$ cat src/rtl/csp_channel_pkg.sv
`default_nettype none
// ============================================================================
// Module      : csp_channel_pkg
// Description : Shared types for the CSP handshake channel: sender/receiver FSM
//               state encodings and the NoC packet field codes used by clients.
// Revision    : 1.0 - initial release
// ============================================================================
package csp_channel_pkg;

    typedef enum logic [0:0] {
        S_IDLE = 1'b0,
        S_ACK  = 1'b1
    } sendState_t;

    typedef enum logic [1:0] {
        R_IDLE = 2'b00,
        R_REQ  = 2'b01,
        R_WAIT = 2'b10
    } recvState_t;

    // NoC packet type field and end-of-stream marker
    localparam logic [1:0] TYPE_INPUT  = 2'b00;
    localparam logic [1:0] TYPE_KERNEL = 2'b01;
    localparam logic [1:0] TYPE_OUTPUT = 2'b11;
    localparam logic [9:0] DONE        = 10'h1FF;

endpackage
`default_nettype wire

$ cat src/rtl/csp_fifo.sv
`default_nettype none
// ============================================================================
// Module      : csp_fifo
// Description : Synchronous FIFO with registered occupancy; a push into a full
//               FIFO is accepted when a pop happens on the same edge.
// Revision    : 1.0 - initial release
// ============================================================================
module csp_fifo #(
    parameter int WIDTH = 64,
    parameter int DEPTH = 2
) (
    input  logic                       clk,
    input  logic                       rst,
    input  logic                       push,
    input  logic                       pop,
    input  logic [WIDTH-1:0]           wrData,
    output logic [WIDTH-1:0]           rdData,
    output logic                       full,
    output logic                       empty,
    output logic [$clog2(DEPTH+1)-1:0] count
);

    localparam int PTR_W = (DEPTH > 1) ? $clog2(DEPTH) : 1;
    localparam int CNT_W = $clog2(DEPTH + 1);
    localparam logic [PTR_W-1:0] c_PTR_LAST = PTR_W'(DEPTH - 1);
    localparam logic [CNT_W-1:0] c_CNT_FULL = CNT_W'(DEPTH);

    logic [WIDTH-1:0] r_mem [DEPTH];
    logic [PTR_W-1:0] r_wrPtr;
    logic [PTR_W-1:0] r_rdPtr;
    logic [CNT_W-1:0] r_count;
    logic             w_doPush;
    logic             w_doPop;

    assign full     = (r_count == c_CNT_FULL);
    assign empty    = (r_count == '0);
    assign count    = r_count;
    assign rdData   = r_mem[r_rdPtr];
    assign w_doPop  = pop && !empty;
    assign w_doPush = push && (!full || w_doPop);

    always_ff @(posedge clk) begin
        if (rst) begin
            r_wrPtr <= '0;
            r_rdPtr <= '0;
            r_count <= '0;
        end else begin
            if (w_doPush) begin
                r_wrPtr <= (r_wrPtr == c_PTR_LAST) ? '0 : r_wrPtr + 1'b1;
            end
            if (w_doPop) begin
                r_rdPtr <= (r_rdPtr == c_PTR_LAST) ? '0 : r_rdPtr + 1'b1;
            end
            case ({w_doPush, w_doPop})
                2'b10:   r_count <= r_count + 1'b1;
                2'b01:   r_count <= r_count - 1'b1;
                default: r_count <= r_count;
            endcase
        end
    end

    // Storage carries no reset; occupancy alone decides what is valid.
    always_ff @(posedge clk) begin
        if (w_doPush) begin
            r_mem[r_wrPtr] <= wrData;
        end
    end

endmodule
`default_nettype wire

$ cat src/rtl/csp_handshake_channel.sv
`default_nettype none
// ============================================================================
// Module      : csp_handshake_channel
// Description : 4-phase bundled-data point-to-point channel, sender and
//               receiver decoupled by csp_fifo. Optional counters via
//               CSP_CHANNEL_STATS_EN (xfer_cnt, stall_cnt).
// Revision    : 1.0 - initial release
// ============================================================================
module csp_handshake_channel
    import csp_channel_pkg::*;
#(
    parameter int WIDTH = 64,
    parameter int DEPTH = 2
) (
    input  logic                       clk,
    input  logic                       rst,
    input  logic                       s_req,
    input  logic [WIDTH-1:0]           s_data,
    output logic                       s_ack,
    output logic                       r_req,
    output logic [WIDTH-1:0]           r_data,
    input  logic                       r_ack,
    output logic [$clog2(DEPTH+1)-1:0] count
`ifdef CSP_CHANNEL_STATS_EN
    ,
    output logic [31:0]                xfer_cnt,
    output logic [31:0]                stall_cnt
`endif
);

    sendState_t       r_sendState;
    sendState_t       w_sendNext;
    recvState_t       r_recvState;
    recvState_t       w_recvNext;
    logic             w_push;
    logic             w_pop;
    logic             w_loadData;
    logic             w_full;
    logic             w_empty;
    logic [WIDTH-1:0] w_head;

    csp_fifo #(
        .WIDTH (WIDTH),
        .DEPTH (DEPTH)
    ) u_fifo (
        .clk    (clk),
        .rst    (rst),
        .push   (w_push),
        .pop    (w_pop),
        .wrData (s_data),
        .rdData (w_head),
        .full   (w_full),
        .empty  (w_empty),
        .count  (count)
    );

    always_ff @(posedge clk) begin
        if (rst) begin
            r_sendState <= S_IDLE;
            r_recvState <= R_IDLE;
            r_data      <= '0;
        end else begin
            r_sendState <= w_sendNext;
            r_recvState <= w_recvNext;
            if (w_loadData) begin
                r_data <= w_head;
            end
        end
    end

    // Sender: one push per rising s_req; a full FIFO still accepts when the
    // receiver pops on the same edge.
    always_comb begin
        w_sendNext = r_sendState;
        w_push     = 1'b0;
        s_ack      = 1'b0;
        case (r_sendState)
            S_IDLE: begin
                if (s_req && (!w_full || w_pop)) begin
                    w_push     = 1'b1;
                    w_sendNext = S_ACK;
                end
            end
            S_ACK: begin
                s_ack = 1'b1;
                if (!s_req) begin
                    w_sendNext = S_IDLE;
                end
            end
            default: w_sendNext = S_IDLE;
        endcase
    end

    always_comb begin
        w_recvNext = r_recvState;
        w_pop      = 1'b0;
        w_loadData = 1'b0;
        r_req      = 1'b0;
        case (r_recvState)
            R_IDLE: begin
                if (!w_empty) begin
                    w_loadData = 1'b1;
                    w_recvNext = R_REQ;
                end
            end
            R_REQ: begin
                r_req = 1'b1;
                if (r_ack) begin
                    w_pop      = 1'b1;
                    w_recvNext = R_WAIT;
                end
            end
            R_WAIT: begin
                if (!r_ack) begin
                    w_recvNext = R_IDLE;
                end
            end
            default: w_recvNext = R_IDLE;
        endcase
    end

`ifdef CSP_CHANNEL_STATS_EN
    always_ff @(posedge clk) begin
        if (rst) begin
            xfer_cnt  <= '0;
            stall_cnt <= '0;
        end else begin
            if (w_pop) begin
                xfer_cnt <= xfer_cnt + 32'd1;
            end
            if ((r_sendState == S_IDLE) && s_req && w_full) begin
                stall_cnt <= stall_cnt + 32'd1;
            end
        end
    end
`endif

endmodule
`default_nettype wire

$ cat config.mk
export PLATFORM = asap7
export DESIGN_NAME = csp_handshake_channel
export DESIGN_NICKNAME = d
export VERILOG_FILES = /design/src/rtl/csp_channel_pkg.sv /design/src/rtl/csp_fifo.sv /design/src/rtl/csp_handshake_channel.sv
export SDC_FILE = /design/constraint.sdc
export NUM_CORES = 1
export LEC_CHECK = 0
export BUFFER_PORTS_ARGS = -buffer_cell BUFx2_ASAP7_75t_R
export CAP_MARGIN = 20
export CORE_MARGIN = 1
export CORE_UTILIZATION = 40
export CORNER = TC
export CTS_CLUSTER_DIAMETER = 5
export DETAILED_ROUTE_END_ITERATION = 10
export PLACE_DENSITY = 0.69
export SYNTH_ARGS = -nofsm -noshare
export SYNTH_HDL_FRONTEND = slang
export SYNTH_SLANG_ARGS = --single-unit
$ cat constraint.sdc
# times in ps, capacitances in fF
create_clock -name clk -period 310 [get_ports clk]
set_input_delay 46.5 -clock clk [delete_from_list [all_inputs] [get_ports clk]]
set_output_delay 46.5 -clock clk [all_outputs]
set_load 0.5 [all_outputs]
==> flow_summary.yaml, run 1 <==
logic_synthesis:
  seq_area_frac_synth: 0.489
  yosys_warnings: 1
  synth_compound_area_frac: 0.262
  ys_seq_elements: 199
  synth_ff_type: "DFFHQNx1"
  synth_cell_types: 24
  yosys.area_share.simple: 0.159
  syn_nets: 883
  synth_xor_area_frac: 0
  synthAdderAreaFrac: 0
  syn_area_per_cell_um2: 0.146
  yosys.area.top_type: "DFFHQNx1"
  netlist_area_um2: 119
  synth_top_area_share: 0.489
  synth_cells: 815
  synthTopCellsByArea: "DFFHQNx1 49%, NOR2x1 9.7%, AO21x1 9.4%"
  synth_comb_area_leader: "compound AO/OA/AOI/OAI gates"
  ys_async_sr_fraction: 0
global_route:
  grt_pass1_vias: 7578
  grt_use_total: 0.0745
  grt.overflow.total: 0
  grt_start_max_net_pins: 67
  grt_pass1_wl_um: 3570
outcome:
  status: "completed"
place:
  place_congestion: 0.523
  port_buffers: 135
  placed_cells: 1032
  hpwl_um: 1380
route:
  drc_errors: 0
  wl_m3_um: 1010
  drt_wl_total_um: 2230
  antenna_violating_nets_post_route: 0
  vias: 7758
  drt-initial-drc-count: 128
  wire_per_inst_um: 1.86
  routed_via_density: 6.48
  dr.pass1.iters: 3
  wl_m4_um: 167
  wl_m2_um: 978
setup_path:
  arrival_ps: 350
  critPathKind: "reg2reg"
  start_kind: "register"
  critPathCaptureType: "register"
  cp_max_fo: 62
  cp.required_ps: 388
power_and_ir_drop:
  ir_drop_mv: 4.88
  pwr_density_cell_nw_per_um2: 15300
  p_leak_nw: 123
sta:
  drv_slew: 0
  setup_tns_ps: 0
  setup_viol: 0
  worst_pin_slew_ps: 159
  hold_viol: 0
  post-route-period-util: 0.877
  min_period_ps: 272
  fmax_mhz: 3680
  skew_ps: 6.25
  rsz0062_at_grt: "false"
  max_slew_margin: 0.505
floorplanning:
  ios: 136
  die_area_um2: 370
  rows: 63
  fp.dieW_um: 19.2
  core_um2: 292
  die_h_um: 19.2
  start_util: 0.407
clock_tree:
  root_buffer: "BUFx4"
  clk_pin_slew_worst_paths_ps: 19
  clk_latency_ps: 86
  cts_tree: "done"
  cts_buffers: 17
  cts_num_sinks: 199
  clockBufferDepth: 2
  cts_setup_buffers: 0
  h-tree-depth: 4
finish:
  nNetsFinal: 1126
  most-common-layout-cells: "268 x BUFx2, 198 x DFFHQNx1, 131 x NOR2x1"
  fill_cells: 1444
  instances_no_fill: 1197
  mostFrequentLayoutCell: "BUFx2"
  drive_above_1_share: 0.432
  antenna_cells: 0
  area_delta_synth_final_pct: 20.7
run:
  drv_cap: 0
min_path:
  hold_path_class: "in2reg"
## flip-flops by register name (all words and copies together) (netlist names)
signal and count:
u_fifo.r_wrPtr 1, u_fifo.r_rdPtr 1, r_recvState 2, u_fifo.count 2
u_fifo.r_mem 128, r_sendState 1, r_data 64
## layout make-up
class / instances / area (um2) / share of cell area
Timing Repair Buffer: 287 / 21.9 / 0.152
Multi-Input combinational cell: 482 / 50.0 / 0.349
Inverter: 71 / 3.15 / 0.0220
Tap cell: 126 / 3.67 / 0.0256
Sequential cell: 199 / 58.0 / 0.405
Clock buffer: 22 / 4.64 / 0.0323
Clock inverter: 10 / 2.00 / 0.0139
## power breakdown
group / internal (mW) / leakage (nW) / switching, mW / total (mW)
logic: 0.247 / 68.7 / 0.181 / 0.428
registers: 1.02 / 45.4 / 0.106 / 1.13
clock network: 0.335 / 8.46 / 0.309 / 0.644
## Yosys cell counts (5+ instances only)
cell type and instances:
BUFx12f 13, DFFHQNx1 199, BUFx3 18, AOI211x1 64, BUFx2 27, OR2x2 65
INVx1 69, NOR2x1 131, AND3x1 5, OA211x2 66, OA21x2 5, AO21x1 128
## cells by family (layout without fill, tap and decap cells)
| group | count (synthesis) | in the layout |
|---|---|---|
| AO/OA/AOI/OAI | 267 | 267 |
| buffers and inverters | 134 | 390 |
| flip-flops | 199 | 199 |
| AND/OR/NAND/NOR | 215 | 215 |
## critical path, cell delays in order (launching register included)
cell      delay [ps]
DFFHQNx1          70
INVx2             15
AND3x1            31
OA21x2            33
BUFx10            37
NOR2x1            24
AO21x1            26
## routing by layer
layer  global-route usage  part of all wire
M2                  0.176              0.44
M3                  0.142              0.45
M4                 0.0249             0.075
M5                 0.0230             0.031
M6                      0                 0
M7                      0                 0
## stage by stage
step	utilization	power [mW]	hold slack, ps	area, um2	setup slack (ps)
after floorplan	-	1.49	48.4	119	59.7
after global placement	0.435	1.55	58.1	127	47.5
after detailed placement	0.435	1.56	57.7	127	51.1
after CTS	0.491	2.21	3.16	143	45.3
after global routing	0.491	2.26	1.96	143	32.0
final	0.491	2.20	5.70	143	38.2
## path summary, 6_finish.rpt
| check | slack [ps] | start | cells after the start | endpoint |
|---|---|---|---|---|
| min | 6 | r_ack | 4 | r_recvState[0]$_SDFFE_PP0P_ |
| max | 38 | r_recvState[0]$_SDFFE_PP0P_ | 6 | u_fifo.r_mem[0][21]$_DFFE_PP_ |
| min reg2reg | 58 | r_data[2]$_SDFFE_PP0P_ | 1 | r_data[2]$_SDFFE_PP0P_ |
| max reg2reg | 38 | r_recvState[0]$_SDFFE_PP0P_ | 6 | u_fifo.r_mem[0][21]$_DFFE_PP_ |
## timing repair
item                                    in CTS  in global routing
hold buffers                               133                  0
endpoints found under the hold margin      134                  0
endpoints found under the setup margin       0                  0
gates resized for setup                      0                  0
(Power assumes the default switching activity.)
==> run 2: changes to the inputs <==
ABC_AREA = 0   (was default)
CELL_PAD_IN_SITES_DETAIL_PLACEMENT = 0   (was default)
CELL_PAD_IN_SITES_GLOBAL_PLACEMENT = 1   (was default)
PLACE_DENSITY = 0.8   (was 0.69)
==> flow_summary.yaml, run 2 (same netlist as run 1, synthesis figures left out) <==
outcome:
  status: "completed"
power_and_ir_drop:
  ir_drop_mv: 5.63
  p_leak_nw: 123
  pwr_density_cell_nw_per_um2: 15400
  total_power_mw: 2.20
finish:
  drive_above_1_share: 0.433
  antenna_cells: 0
  top_register: "u_fifo.r_mem"
  largest_register_ff_count: 128
  largestRegisters: "u_fifo.r_mem x128, r_data x64"
  area_delta_synth_final_pct: 20.5
  mostFrequentLayoutCell: "BUFx2"
  nNetsFinal: 1127
  most-common-layout-cells: "267 x BUFx2, 198 x DFFHQNx1, 131 x NOR2x1"
route:
  wire_per_inst_um: 1.87
  drc_errors: 0
  dr.pass1.iters: 3
  drt-initial-drc-count: 187
  routed_via_density: 6.40
  drt_wl_total_um: 2240
  wl_m4_um: 154
  wl_m3_um: 1060
  antenna_violating_nets_post_route: 0
  wl_m2_um: 961
  vias: 7669
floorplanning:
  die_h_um: 19.2
  fp.dieW_um: 19.2
  die_area_um2: 370
  core_um2: 292
  rows: 63
  ios: 136
  start_util: 0.407
sta:
  worst_pin_slew_ps: 133
  rsz0062_at_grt: "false"
  max_slew_margin: 0.583
  post-route-period-util: 0.940
  min_period_ps: 291
  skew_ps: 6.55
  setup_viol: 0
  drv_slew: 0
  fmax_mhz: 3430
  hold_viol: 0
  setup_tns_ps: 0
clock_tree:
  cts_num_sinks: 199
  clockBufferDepth: 2
  root_buffer: "BUFx4"
  clk_latency_ps: 86
  cts.repair.resized: 0
  cts_buffers: 17
  h-tree-depth: 4
  cts_tree: "done"
  hold_buffers: 133
  clk_pin_slew_worst_paths_ps: 19
  cts_setup_buffers: 0
min_path:
  whs_endpoint: "u_fifo.count[0]$_SDFFE_PP0P_"
  min_path_cells: 3
  min_from: "rst"
  hold_path_class: "in2reg"
global_route:
  grt.overflow.total: 0
  grt_pass1_wl_um: 3630
  grt_use_total: 0.0759
  grt_pass1_vias: 7617
  grt_start_max_net_pins: 72
setup_path:
  critPathSlowestCell: "DFFHQNx1"
  r2r_slack_ps: 19
  reg2regPathDepth: 6
  start_kind: "register"
  slowest_delay_ps: 71
  critPathKind: "reg2reg"
  worstPathCellList: "INVx2 > AND3x1 > OA21x2 > BUFx6f > NOR2x1 > AO21x1"
  r2r_start: "r_recvState[0]$_SDFFE_PP0P_"
  arrival_ps: 369
  critPathTopFamily: "flip-flops"
  critPathCaptureType: "register"
  cp.required_ps: 388
  cp_max_fo: 52
  reg2reg_to: "u_fifo.r_mem[1][58]$_DFFE_PP_"
  cp-startpoint: "r_recvState[0]$_SDFFE_PP0P_"
  cp_num_buf_inv: 2
place:
  place_congestion: 0.522
  port_buffers: 135
  hpwl_um: 1350
run:
  drv_cap: 0
run 2: changes by cell type in the layout (fill, tap and decap cells not counted):
cell          previous run  this run
CKINVDCx6p67             2         0
BUFx2                  268       267
BUFx3                   10        11
INVx8                    0         1
BUFx4f                   1         2
INVx6                    3         4
run 2: area by class of cell:
class	instances	area (um2)
Timing Repair Buffer	288	21.9
Clock inverter	10	1.56
Fill cell	1435	149
Sequential cell	199	58.0
Inverter	71	3.15
Multi-Input combinational cell	482	50.0
Clock buffer	22	4.68
Tap cell	126	3.67
run 2: metal layers:
metal,global-route usage,part of all wire
M2,0.176,0.43
M6,0,0
M5,0.0204,0.029
M7,0,0
M3,0.150,0.47
M4,0.0245,0.069
run 2: worst max path at each step:
stage / cells past startpoint / end
floorplan: 7 / u_fifo.r_wrPtr$_SDFFE_PP0P_
global placement: 5 / u_fifo.r_mem[0][61]$_DFFE_PP_
detailed placement: 6 / u_fifo.r_mem[1][60]$_DFFE_PP_
CTS: 5 / r_data[42]$_SDFFE_PP0P_
global route: 5 / r_data[42]$_SDFFE_PP0P_
finish: 6 / u_fifo.r_mem[1][58]$_DFFE_PP_
run 2: worst reg2reg max path, stage by stage, from the launching register on:
cell      delay [ps]
DFFHQNx1          71
INVx2             15
AND3x1            38
OA21x2            36
BUFx6f            37
NOR2x1            60
AO21x1            26
run 2: stage by stage:
step	hold slack, ps	cells	area (um2)	utilization	setup WS, ps
floorplan	48.4	815	119	-	59.7
global placement	58.1	1033	127	0.435	40.5
detailed placement	57.8	1033	127	0.435	41.0
CTS	4.05	1198	143	0.490	29.8
global route	2.58	1198	143	0.490	13.8
finish	4.86	1198	143	0.490	18.6
run 2: where the power goes:
group	leakage [nW]	internal, mW	switching, mW
combinational	68.8	0.249	0.180
sequential	45.4	1.02	0.107
clock	8.53	0.337	0.305
total	123	1.61	0.592
==> run 3: changes to the inputs <==
clock period = 365 ps   (was 310 ps; I/O delays follow)
==> flow_summary.yaml, run 3 (same netlist as run 1, synthesis figures left out) <==
outcome:
  status: "completed"
clock_tree:
  hold_buffers: 66
  cts_setup_buffers: 0
  cts.repair.resized: 0
  cts_buffers: 17
  cts_num_sinks: 199
  clockBufferDepth: 2
  h-tree-depth: 4
  clk_latency_ps: 86
  clk_pin_slew_worst_paths_ps: 19
  root_buffer: "BUFx4"
  cts_tree: "done"
place:
  port_buffers: 135
  hpwl_um: 1320
  dpl_worst_slack_ps: 70.5
  place_area_um2: 126
  place_congestion: 0.527
global_route:
  grt_start_max_net_pins: 72
  grt_use_total: 0.0720
  grt_pass1_wl_um: 3450
  grt_pass1_vias: 7016
  grt.overflow.total: 0
finish:
  mostFrequentLayoutCell: "BUFx2"
  fin_area_um2: 137
  most-common-layout-cells: "201 x BUFx2, 198 x DFFHQNx1, 131 x NOR2x1"
  antenna_cells: 0
  nNetsFinal: 1054
  area_delta_synth_final_pct: 15.6
  top_register: "u_fifo.r_mem"
  largest_register_ff_count: 128
  drive_above_1_share: 0.391
  largestRegisters: "u_fifo.r_mem x128, r_data x64"
sta:
  fmax_mhz: 3080
  fin_ws_ps: 40.5
  setup_tns_ps: 0
  rsz0062_at_grt: "false"
  worst_pin_slew_ps: 168
  post-route-period-util: 0.889
  hold_viol: 0
  drv_slew: 0
  skew_ps: 6.66
  max_slew_margin: 0.474
  min_period_ps: 325
  setup_viol: 0
route:
  dr.pass1.iters: 2
  vias: 7355
  antenna_violating_nets_post_route: 0
  drc_errors: 0
  wire_per_inst_um: 1.89
  routed_via_density: 6.54
  drt-initial-drc-count: 113
  drt_wl_total_um: 2130
setup_path:
  r2r_slack_ps: 40
  reg2regPathDepth: 6
  arrival_ps: 402
  cp.required_ps: 442
  reg2reg_to: "u_fifo.r_mem[0][62]$_DFFE_PP_"
  critPathKind: "reg2reg"
  r2r_start: "r_recvState[0]$_SDFFE_PP0P_"
  critPathCaptureType: "register"
  start_kind: "register"
  cp_max_fo: 71
min_path:
  min_from: "rst"
  hold_path_class: "in2reg"
  min_path_cells: 3
  whs_endpoint: "u_fifo.r_rdPtr$_SDFFE_PP0P_"
floorplanning:
  rows: 63
  fp.dieW_um: 19.2
  die_area_um2: 370
  start_util: 0.407
  ios: 136
  core_um2: 292
  die_h_um: 19.2
power_and_ir_drop:
  p_sw_mw: 0.508
  power_frac_seq: 0.517
  p_leak_nw: 117
  power_frac_clock: 0.295
  p_comb_frac: 0.188
  switching_share: 0.275
  ir_drop_mv: 3.75
  p_int_mw: 1.34
  pwr_density_cell_nw_per_um2: 13500
run:
  drv_cap: 0
-- run 3: changes by cell type in the layout (fill, tap and decap cells not counted) --
cell	change
BUFx3	-5
BUFx10	-1
BUFx4f	-1
INVx5	+1
BUFx2	-66
CKINVDCx5p33	-1
INVx8	+3
BUFx6f	-2
INVx6	-1
-- run 3: metal layers --
metal / up-vias / wire length, um / global-route usage
M1: 3075 / - / -
M2: 3877 / 917 / 0.171
M3: 322 / 978 / 0.139
M4: 81 / 162 / 0.0220
M5: 0 / 70 / 0.0198
M6: 0 / 0 / 0
M7: - / 0 / 0
-- run 3: power by group through the flow --
stage                     logic (mW)  clock network (mW)  registers [mW]
after floorplan                0.291                   0           0.971
after global placement         0.334                   0           0.981
after detailed placement       0.337                   0           0.981
after CTS                      0.351               0.553           0.957
after global routing           0.370               0.571           0.964
final                          0.348               0.545           0.956
-- run 3: worst max path at each step --
stage                                      startpoint                       endpoint  slack (ps)  cells past startpoint
final                     r_recvState[0]$_SDFFE_PP0P_  u_fifo.r_mem[0][62]$_DFFE_PP_          40                      6
after global placement    r_recvState[0]$_SDFFE_PP0P_  u_fifo.r_mem[1][14]$_DFFE_PP_          74                      6
after detailed placement  r_recvState[0]$_SDFFE_PP0P_  u_fifo.r_mem[1][13]$_DFFE_PP_          70                      6
after CTS                 r_recvState[0]$_SDFFE_PP0P_  u_fifo.r_mem[1][57]$_DFFE_PP_          63                      6
after floorplan           r_recvState[0]$_SDFFE_PP0P_    u_fifo.r_wrPtr$_SDFFE_PP0P_         115                      7
after global routing      r_recvState[0]$_SDFFE_PP0P_  u_fifo.r_mem[1][14]$_DFFE_PP_          36                      6
-- run 3: layout make-up --
type                    instances  area, um2
clock buffers                  20       4.36
clock inverters                12       1.66
fillers                      1390        155
inverters                      71       3.15
multi-input cells             482       50.0
flip-flops and latches        199       58.0
well taps                     126       3.67
repair buffers                215       16.4
-- run 3: through the flow --
stage	hold slack, ps	total power, mW	cells	utilization
2_1_floorplan	56.4	1.26	815	-
5_1_grt	0.0237	1.90	1125	0.470
3_3_place_gp	58.0	1.32	1026	0.433
3_5_place_dp	57.8	1.32	1026	0.433
6_report	3.10	1.85	1125	0.470
4_1_cts	1.42	1.86	1124	0.470
-- run 3: critical path, stage by stage, from the launching register on --
cell	delay, ps
DFFHQNx1	70
INVx2	15
AND3x1	54
OA21x2	41
BUFx10	30
NOR2x1	27
AO21x1	27
